--- config.mk ---
export PLATFORM = ihp-sg13g2
export DESIGN_NAME = leaf_out_arbiter
export DESIGN_NICKNAME = d
export VERILOG_FILES = /design/src/rtl/leaf_out_arbiter.sv
export SDC_FILE = /design/constraint.sdc
export NUM_CORES = 1
export LEC_CHECK = 0
export BUFFER_PORTS_ARGS = -buffer_cell sg13g2_buf_2
export CAP_MARGIN = 20
export CORE_MARGIN = 20
export CORE_UTILIZATION = 40
export DETAILED_ROUTE_END_ITERATION = 7
export PLACE_DENSITY_LB_ADDON = 0.08
export SYNTH_ARGS = -nofsm -noshare
export SYNTH_HDL_FRONTEND = slang
export SYNTH_SLANG_ARGS = --single-unit
--- constraint.sdc ---
create_clock -name clk_user -period 1.7 [get_ports clk_user]
set_clock_uncertainty 0.1 [all_clocks]
set_input_delay 0 -clock clk_user [delete_from_list [all_inputs] [get_ports clk_user]]
set_output_delay 0 -clock clk_user [all_outputs]
set_load 0.03 [all_outputs]
--- src/rtl/leaf_out_arbiter.sv ---
// Round-robin, burst-locked arbiter sharing one leaf-interface output port
// between NUM_REQ ap_vld/ap_ack streams, with a one-deep registered output slot.
module leaf_out_arbiter #(
    parameter int NUM_REQ   = 4,
    parameter int DATA_BITS = 32,
    parameter int BURST_LEN = 4,
    parameter int SRC_BITS  = $clog2(NUM_REQ)
) (
    input  logic                           clk_user,
    input  logic                           reset_n,
    input  logic [NUM_REQ*DATA_BITS-1:0]   req_din,
    input  logic [NUM_REQ-1:0]             req_vld,
    output logic [NUM_REQ-1:0]             req_ack,
    output logic [DATA_BITS-1:0]           out_dout,
    output logic [SRC_BITS-1:0]            out_src,
    output logic                           out_vld,
    input  logic                           out_ack,
    output logic                           busy
);

    localparam int CNT_W = $clog2(BURST_LEN + 1);

    typedef enum logic {IDLE, BURST} state_t;

    state_t                 state_q, state_d;
    logic [SRC_BITS-1:0]    rr_ptr_q, rr_ptr_d;
    logic [SRC_BITS-1:0]    owner_q, owner_d;
    logic [CNT_W-1:0]       cnt_q, cnt_d;
    logic                   out_vld_q, out_vld_d;
    logic [DATA_BITS-1:0]   out_dout_q, out_dout_d;
    logic [SRC_BITS-1:0]    out_src_q, out_src_d;

    logic [DATA_BITS-1:0]   din_arr [NUM_REQ];
    logic [SRC_BITS-1:0]    sel;
    logic [SRC_BITS-1:0]    cand;
    logic                   found;
    logic                   slot_free;
    logic                   accept;
    logic                   burst_done;

    function automatic logic [SRC_BITS-1:0] next_idx(input logic [SRC_BITS-1:0] idx);
        return (int'(idx) == NUM_REQ - 1) ? '0 : idx + SRC_BITS'(1);
    endfunction

    for (genvar i = 0; i < NUM_REQ; i++) begin : g_unpack
        assign din_arr[i] = req_din[i*DATA_BITS +: DATA_BITS];
    end

    assign slot_free = !out_vld_q || out_ack;

    // Grant selection: rotating priority scan in IDLE, owner-only during a burst.
    // The scan runs from the far end so the candidate closest to rr_ptr wins.
    always_comb begin
        sel   = rr_ptr_q;
        cand  = rr_ptr_q;
        found = 1'b0;
        if (state_q == IDLE) begin
            for (int k = NUM_REQ - 1; k >= 0; k--) begin
                cand = SRC_BITS'((int'(rr_ptr_q) + k) % NUM_REQ);
                if (req_vld[cand]) begin
                    sel   = cand;
                    found = 1'b1;
                end
            end
        end else begin
            sel   = owner_q;
            found = req_vld[owner_q];
        end
    end

    always_comb begin
        req_ack = '0;
        if (reset_n && slot_free && found) begin
            req_ack[sel] = 1'b1;
        end
    end

    assign accept     = |req_ack;
    assign burst_done = (cnt_q + CNT_W'(1)) == CNT_W'(BURST_LEN);

    always_comb begin
        state_d    = state_q;
        rr_ptr_d   = rr_ptr_q;
        owner_d    = owner_q;
        cnt_d      = cnt_q;
        out_vld_d  = out_vld_q;
        out_dout_d = out_dout_q;
        out_src_d  = out_src_q;

        if (accept) begin
            out_vld_d  = 1'b1;
            out_dout_d = din_arr[sel];
            out_src_d  = sel;
        end else if (out_ack) begin
            out_vld_d  = 1'b0;
        end

        case (state_q)
            IDLE: begin
                if (accept) begin
                    if (BURST_LEN == 1) begin
                        rr_ptr_d = next_idx(sel);
                    end else begin
                        state_d = BURST;
                        owner_d = sel;
                        cnt_d   = CNT_W'(1);
                    end
                end
            end
            BURST: begin
                if (accept) begin
                    if (burst_done) begin
                        state_d  = IDLE;
                        rr_ptr_d = next_idx(owner_q);
                        cnt_d    = '0;
                    end else begin
                        cnt_d = cnt_q + CNT_W'(1);
                    end
                end else if (slot_free && !req_vld[owner_q]) begin
                    // Owner ran dry: release without granting, costs one bubble.
                    state_d  = IDLE;
                    rr_ptr_d = next_idx(owner_q);
                    cnt_d    = '0;
                end
            end
            default: begin
                state_d = IDLE;
            end
        endcase
    end

    always_ff @(posedge clk_user or negedge reset_n) begin
        if (!reset_n) begin
            state_q    <= IDLE;
            rr_ptr_q   <= '0;
            owner_q    <= '0;
            cnt_q      <= '0;
            out_vld_q  <= 1'b0;
            out_dout_q <= '0;
            out_src_q  <= '0;
        end else begin
            state_q    <= state_d;
            rr_ptr_q   <= rr_ptr_d;
            owner_q    <= owner_d;
            cnt_q      <= cnt_d;
            out_vld_q  <= out_vld_d;
            out_dout_q <= out_dout_d;
            out_src_q  <= out_src_d;
        end
    end

    assign out_vld  = out_vld_q;
    assign out_dout = out_dout_q;
    assign out_src  = out_src_q;
    assign busy     = (state_q == BURST) || out_vld_q;

endmodule

==> flow_summary.ini, run 1 <==
[pwr]
power.net_switching_w = 0.00186
cellPowerDensity_nw_per_um2 = 905
share_comb_of_total_power_pct = 56.3
leakage_nw = 353
p_total_w = 0.00615
swShare_pct = 30.2
pwr-share-clk_pct = 7.0
pwr-share-seq_pct = 36.7
ir_drop_mv = 12.3
p_int_w = 0.00429

[die]
io_pins = 175
start_util_pct = 42.1
core_region_area_sq_um = 11700
nWellTaps = 0
fp.dieW_microns = 151
die_area_sq_um = 22800
fp-row-count = 28
die_h_microns = 151

[clocking]
path_clk_slew_ps = 50
cts_buffers = 9
cts_tree = done
insertion_delay_ps = 230
cts.sinks = 43
clockBufferDepth = 2
htree_levels = 3
cts-root-buf = buf_4

[worst_setup_path]
timing.rr.start = rr_ptr_q[0]
critPathMaxFanout = 8
reg2reg_depth = 8
r2r_slack_ps = 120
cp-startpoint = rr_ptr_q[0]
r2r_end = out_dout[30]
start_kind = flip-flop
required_ps = 1710
cp.arrival_ps = 1580
crit_type = flip-flop to flip-flop
cp-end-kind = flip-flop

[timing]
finalSetupViolations = 0
relSlewSlack_pct = 90.8
hold_viol_final = 0
fin_crit_ps = 1580
drv_fanout = 0
rsz0062_at_grt = no
fin_crit_sh_pct = 92.8
timing.fmax_mhz = 634
final_max_slew_viol_count = 0
tns_ps = 0
tightest_slew_ps = 230

[synth]
yosysWarnings = 1
synth_cell_type_count = 23
syn_nets = 325
mappedNetlistArea_sq_um = 4920
synth.avg_cell_area_sq_um = 25.9
yosys_register_bits = 43
synthCells = 190
ys_seq_area_share_pct = 42.8

[outcome]
status = finished clean

[min_path]
hold_start = req_din[109]
min_path_cells = 3
hold_path.class = primary input to flip-flop
min_to = out_dout[13]

[global_routing]
grt_max_degree = 9
grt_pass1_vias = 2408
antenna_found_initial = 0
grt_pass1_wl_mm = 17.7
grt_usage_pct = 7.34
overflow = 0

[finish]
fin_nets = 536
antenna_cells = 0
final_common_cell = buf_2
layout_common_cells = 179 x buf_2, 42 x dfrbpq_1, 37 x mux2_1
final_cells = 404
multi_input_area_sq_um = 2450
drive_gt1_share_pct = 50.0
fin_area_sq_um = 6790
fillCellCount = 638
areaGrowthSynthToFinish_pct = 38.0
final_util_pct = 58.1
ff_latch_area_sq_um = 2110

[placed_design]
hpwl_mm = 10.9
dp_cells = 377
portBuffers = 174
gp_congestion = 0.640
post_dp_cell_area_sq_um = 6450

[detailed_routing]
drtIter0Drc = 83
dr_total_vias = 2238
via_per_inst = 5.54
ant_nets = 0
wl_mm = 13.0
drcViolationCount = 0
routedWlPerCell_microns = 32.2
dr.pass1.iters = 4

[flow_run]
maxCapViolCount = 0
[cells in the mapped netlist]
cell type   n  share of area, %
dfrbpq_1   43                43
mux2_1     37                14
mux4_1     33                26
o21ai_1    13               2.4
nand2_1     9               1.3
inv_1       8              0.88
buf_8       6               2.9
nand2b_1    6               1.1
nor2_1      6              0.88
a22oi_1     4              0.88
buf_16      3               2.8
buf_2       3              0.55
nand2b_2    3              0.88
nor3_1      3              0.55
a21oi_1     2              0.37
and2_1      2              0.37
buf_4       2              0.59
nor2b_1     2              0.37
and3_1      1              0.26
or2_1       1              0.18
or2_2       1              0.22
or4_1       1              0.29
xor2_1      1              0.29
[final cells by class]
class                      instances  share of cell area (%)
clock buffer                       9                    1.92
timing repair buffer             214                    30.0
sequential                        43                    31.0
multi-input combinational        125                    36.0
clock inverter                     5                   0.401
inverter                           8                   0.641
[flip-flops by register name, indices dropped and copies added, names as in the netlist]
name and flops:
out_vld 1, owner_q 2, out_dout 32, cnt_q 3, out_src 2, state_q 1
rr_ptr_q 2
[per-stage QoR]
stage / worst slack (ps) / hold WS [ps]
2_1_floorplan: 341 / -2.99
3_3_place_gp: 133 / 135
3_5_place_dp: 102 / 132
4_1_cts: 6.68 / 6.15
5_1_grt: 3.55 / 0.516
6_report: 122 / 17.8
[kinds of logic after synthesis]
kind of cell,synth area share (%)
multiplexers,39.2
AO/OA/AOI/OAI,3.64
AND/OR/NAND/NOR,6.45
XOR/XNOR,0.295
buffers and inverters,7.66
flip-flops,42.8
[what timing repair did]
action,in CTS,in global routing
gates resized for setup,2,6
setup buffers,6,4
hold buffers,2,4
endpoints found under the setup margin,2,25
pin swaps,1,1
endpoints found under the hold margin,5,3
[how the worst max path moves through the flow]
stage                   endpoint  slack [ps]
floorplan             req_ack[0]         340
global placement    out_dout[27]         130
detailed placement  out_dout[28]         100
CTS                   req_ack[0]           7
global route          req_ack[3]           4
finish              out_dout[30]         120
[power groups by stage]
stage / Combinational [W] / Clock (W) / Sequential (W)
6_report: 0.00346 / 0.000431 / 0.00226
3_3_place_gp: 0.00339 / 0 / 0.00227
5_1_grt: 0.00366 / 0.000480 / 0.00230
4_1_cts: 0.00349 / 0.000445 / 0.00226
2_1_floorplan: 0.00233 / 0 / 0.00261
3_5_place_dp: 0.00342 / 0 / 0.00227
[worst max-delay path: stages, from the launching register on]
cell and delay, ps:
dfrbpq_1 230, nor2b_1 60, o21ai_1 90, and3_1 150
mux2_1 160, buf_8 120, buf_4 150, mux4_1 270
mux2_1 120
[metal layers]
layer	GRT usage, %	routed length, microns	share of wire (%)	vias to the layer above
Metal4	0	200	1.5	0
Metal2	18.7	7320	56	988
Metal1	-	-	-	1221
Metal3	11.5	5490	42	29
Metal5	0	0	0	-
(Power assumes the default switching activity.)
==> run 2: changes to the inputs <==
--- a/config.mk
+++ b/config.mk
@@ -8,9 +8,10 @@
 export BUFFER_PORTS_ARGS = -buffer_cell sg13g2_buf_2
 export CAP_MARGIN = 20
 export CORE_MARGIN = 20
-export CORE_UTILIZATION = 40
+export CORE_UTILIZATION = 32
 export DETAILED_ROUTE_END_ITERATION = 7
 export PLACE_DENSITY_LB_ADDON = 0.08
+export SKIP_CTS_REPAIR_TIMING = 1
 export SYNTH_ARGS = -nofsm -noshare
 export SYNTH_HDL_FRONTEND = slang
 export SYNTH_SLANG_ARGS = --single-unit
==> constraint.sdc (replaced) <==
create_clock -name clk_user -period 1.3 [get_ports clk_user]
set_clock_uncertainty 0.1 [all_clocks]
set_input_delay 0 -clock clk_user [delete_from_list [all_inputs] [get_ports clk_user]]
set_output_delay 0 -clock clk_user [all_outputs]
set_load 0.03 [all_outputs]
==> flow_summary.ini, run 2 (synthesis gave the netlist of run 1 again) <==
[outcome]
status = finished, violations left
violations = setup timing

[pwr]
ir_drop_mv = 8.85
cellPowerDensity_nw_per_um2 = 1210
p_total_w = 0.00903
leakage_nw = 533

[die]
fp.dieW_microns = 164
die_area_sq_um = 26900
core_region_area_sq_um = 15000
die_h_microns = 164
fp-row-count = 32
start_util_pct = 32.9
nWellTaps = 0
io_pins = 175

[finish]
final_common_cell = buf_2
drive_gt1_share_pct = 52.0
multi_input_area_sq_um = 2470
ff_latch_area_sq_um = 2110
largest_reg_flops = 32
fillCellCount = 850
fin_nets = 563
layout_common_cells = 174 x buf_2, 40 x dfrbpq_1, 36 x mux2_1
antenna_cells = 0
areaGrowthSynthToFinish_pct = 52.2

[detailed_routing]
routedWlPerCell_microns = 31.5
wl_mm = 13.6
dr.pass1.iters = 4
via_per_inst = 5.44
ant_nets = 0
drcViolationCount = 0
dr_total_vias = 2345
drtIter0Drc = 100

[placed_design]
dp_slack_ps = -108
gp_congestion = 0.625
portBuffers = 174
hpwl_mm = 11.5

[timing]
setup_ws_ps = -225
fin_crit_sh_pct = 117
final_max_slew_viol_count = 0
tns_ps = -5970
drv_fanout = 0
timing.fmax_mhz = 656
finalSetupViolations = 36
fin_crit_ps = 1530
relSlewSlack_pct = 90.4
rsz0062_at_grt = yes
hold_viol_final = 0
tightest_slew_ps = 240

[flow_run]
maxCapViolCount = 0

[clocking]
htree_levels = 3
cts_buffers = 9
clockBufferDepth = 2
cts_tree = done
insertion_delay_ps = 230
path_clk_slew_ps = 40
cts.sinks = 43
cts-root-buf = buf_4

[worst_setup_path]
cpMostUsedCell = o21ai_1
cp_slowest_cell = mux4_1
critPathMaxFanout = 5
required_ps = 1310
crit_type = flip-flop to flip-flop
max_stage_delay_ps = 210
cp.arrival_ps = 1540
critPathTopFamily = buffers and inverters
critPathBufInv = 4
start_kind = flip-flop
timing.rr.start = rr_ptr_q[0]
crit_chain = nor2b_2 > buf_1 > o21ai_1 > o21ai_1 > o21ai_1 > buf_8 > buf_2 > buf_16 > mux4_1 > mux2_1
cp-startpoint = rr_ptr_q[0]
cp-end-kind = flip-flop

[min_path]
hold_path.class = primary input to flip-flop
hold_start = req_din[107]

[global_routing]
grt_pass1_vias = 2558
grt_pass1_wl_mm = 18.9
overflow = 0
grt_usage_pct = 6.52
antenna_found_initial = 0
grt_max_degree = 9
[run 2: stage by stage]
stage	instance area [sq um]	utilization (%)	cells	hold WS, ps
detailed placement	6870	45.8	398	130
global placement	6870	45.8	398	128
finish	7490	50.0	431	11.4
global route	7490	50.0	431	0.297
CTS	7020	46.9	412	-110
floorplan	5010	-	190	-2.99
[run 2: worst paths after layout]
| path | end | slack [ps] | cells past startpoint |
|---|---|---|---|
| max | out_dout[27] | -230 | 10 |
| min in group asynchronous | out_dout[22] | 70 | 2 |
| max reg2reg | out_dout[27] | -230 | 10 |
| max in group asynchronous | out_dout[4] | 520 | 4 |
| min | out_dout[11] | 10 | 3 |
| min reg2reg | cnt_q[2] | 180 | 2 |
[run 2: area by class of cell]
cell class | count | area share (%)
flip-flops and latches | 43 | 28.2
repair buffers | 241 | 35.9
clock inverters | 5 | 0.363
clock buffers | 9 | 1.74
multi-input cells | 125 | 33.0
inverters | 8 | 0.751
[run 2: metal layers]
| layer | global-route usage, % | routed length (microns) |
|---|---|---|
| Metal5 | 0 | 11 |
| Metal4 | 0.0342 | 127 |
| Metal3 | 10.2 | 5670 |
| Metal2 | 16.6 | 7780 |
[run 2: worst reg2reg max path, stage delays in order, from the launching register on]
cell      delay, ps
dfrbpq_2        200
nor2b_2          40
buf_1            70
o21ai_1          90
o21ai_1          90
o21ai_1         180
buf_8           130
buf_2           100
buf_16           80
mux4_1          210
mux2_1          120
[run 2: where the power goes]
part	switching (W)	internal [W]	total [W]
registers	0.000231	0.00271	0.00294
logic	0.00209	0.00344	0.00553
clock network	0.000299	0.000266	0.000565
total	0.00262	0.00642	0.00903
==> run 3: changes to the inputs <==
--- a/config.mk
+++ b/config.mk
@@ -5,7 +5,7 @@
 export SDC_FILE = /design/constraint.sdc
 export NUM_CORES = 1
 export LEC_CHECK = 0
-export BUFFER_PORTS_ARGS = -buffer_cell sg13g2_buf_2
+export BUFFER_PORTS_ARGS = -buffer_cell sg13g2_buf_4
 export CAP_MARGIN = 20
 export CORE_MARGIN = 20
 export CORE_UTILIZATION = 32
==> flow_summary.ini, run 3 (synthesis gave the netlist of run 1 again) <==
[detailed_routing]
dr_total_vias = 2220
routed.top_layer = Metal4
via_per_inst = 5.34
dr.pass1.iters = 4
wl_mm = 13.9
routedWlPerCell_microns = 33.5
drtIter0Drc = 88
drcViolationCount = 0
wl_metal4_microns = 92
wl_metal3_mm = 5.88
drt-metal2-wl_mm = 7.96
ant_nets = 0

[worst_setup_path]
cp-end-kind = flip-flop
cp.arrival_ps = 1450
crit_type = flip-flop to flip-flop
timing.rr.start = rr_ptr_q[0]
start_kind = flip-flop
critPathMaxFanout = 7
r2r_slack_ps = -140
reg2reg_depth = 9
r2r_end = out_dout[17]
required_ps = 1310

[global_routing]
grt_pass1_wl_mm = 19.7
grt_max_degree = 9
grt_pass1_vias = 2531
overflow = 0
grt_usage_pct = 6.93
antenna_found_initial = 0

[clocking]
htree_levels = 3
insertion_delay_ps = 230
path_clk_slew_ps = 50
cts-root-buf = buf_4
clockBufferDepth = 2
cts_buffers = 9
cts_tree = done
cts.sinks = 43

[timing]
rsz0062_at_grt = yes
drv_fanout = 0
final_max_slew_viol_count = 0
fin_crit_sh_pct = 111
fin_crit_ps = 1440
tightest_slew_ps = 223
hold_viol_final = 0
setup_ws_ps = -137
finalSetupViolations = 36
fin_hold_ws_ps = 23.6
timing.fmax_mhz = 696
relSlewSlack_pct = 91.1

[flow_run]
maxCapViolCount = 0

[die]
fp-row-count = 32
start_util_pct = 32.9
core_region_area_sq_um = 15000
fp.dieW_microns = 164
nWellTaps = 0
die_area_sq_um = 26900
io_pins = 175
die_h_microns = 164

[pwr]
ir_drop_mv = 13.2
leakage_nw = 511
p_total_w = 0.00927
cellPowerDensity_nw_per_um2 = 1130

[finish]
largest_reg_flops = 32
drive_gt1_share_pct = 53.6
fin_nets = 548
final_common_cell = buf_4
layout_common_cells = 180 x buf_4, 40 x dfrbpq_1, 37 x mux2_1
fillCellCount = 795
areaGrowthSynthToFinish_pct = 67.2
antenna_cells = 0

[min_path]
min_to = out_vld
min_path_cells = 4
hold_start = out_ack
hold_path.class = primary input to flip-flop

[placed_design]
hpwl_mm = 12.0
portBuffers = 174
gp_congestion = 0.620

[outcome]
violations = setup timing
status = finished, violations left
run 3: through the flow:
stage                     utilization, %  TNS [ps]  setup slack [ps]  area (sq um)  instances
after floorplan                        -     -1.37             -1.37          5010        190
after global placement              51.9     -1930             -85.0          7770        393
after detailed placement            51.9     -2470              -103          7770        393
after CTS                           52.9     -3910              -282          7930        407
after global routing                55.0     -5750              -195          8230        416
final                               55.0     -2780              -137          8230        416
run 3: power by group:
part | internal [W] | switching [W] | total (W)
sequential | 0.00271 | 0.000260 | 0.00297
clock | 0.000266 | 0.000305 | 0.000571
combinational | 0.00366 | 0.00207 | 0.00573
run 3: worst max-delay path by stage:
| stage | startpoint | to | slack, ps | cells after the start |
|---|---|---|---|---|
| 2_1_floorplan | rr_ptr_q[0] | out_dout[17] | -1 | 8 |
| 3_3_place_gp | rr_ptr_q[1] | out_dout[15] | -80 | 8 |
| 3_5_place_dp | rr_ptr_q[1] | out_dout[24] | -100 | 7 |
| 4_1_cts | rr_ptr_q[1] | req_ack[0] | -280 | 9 |
| 5_1_grt | rr_ptr_q[1] | req_ack[0] | -200 | 9 |
| 6_report | rr_ptr_q[0] | out_dout[17] | -140 | 9 |
run 3: critical path, cell delays in order (launching register included):
cell and delay (ps):
dfrbpq_2 210, nor2b_1 60, o21ai_1 90, and3_1 140, mux2_1 120, buf_8 100, buf_2 80, buf_8 80
mux4_1 220, mux2_1 110
run 3: per-layer routing:
metal   vias to the layer above  track usage, %
Metal4                        0               0
Metal2                      961            17.6
Metal3                       14            10.9
Metal5                        -               0
Metal1                     1245               -
run 3: area by class of cell:
| type | count | area [sq um] | share of cell area (%) |
|---|---|---|---|
| Inverter | 8 | 56.2 | 0.683 |
| Multi-Input combinational cell | 125 | 2480 | 30.1 |
| Timing Repair Buffer | 226 | 3430 | 41.6 |
| Clock inverter | 5 | 27.2 | 0.331 |
| Clock buffer | 9 | 131 | 1.59 |
| Sequential cell | 43 | 2110 | 25.7 |
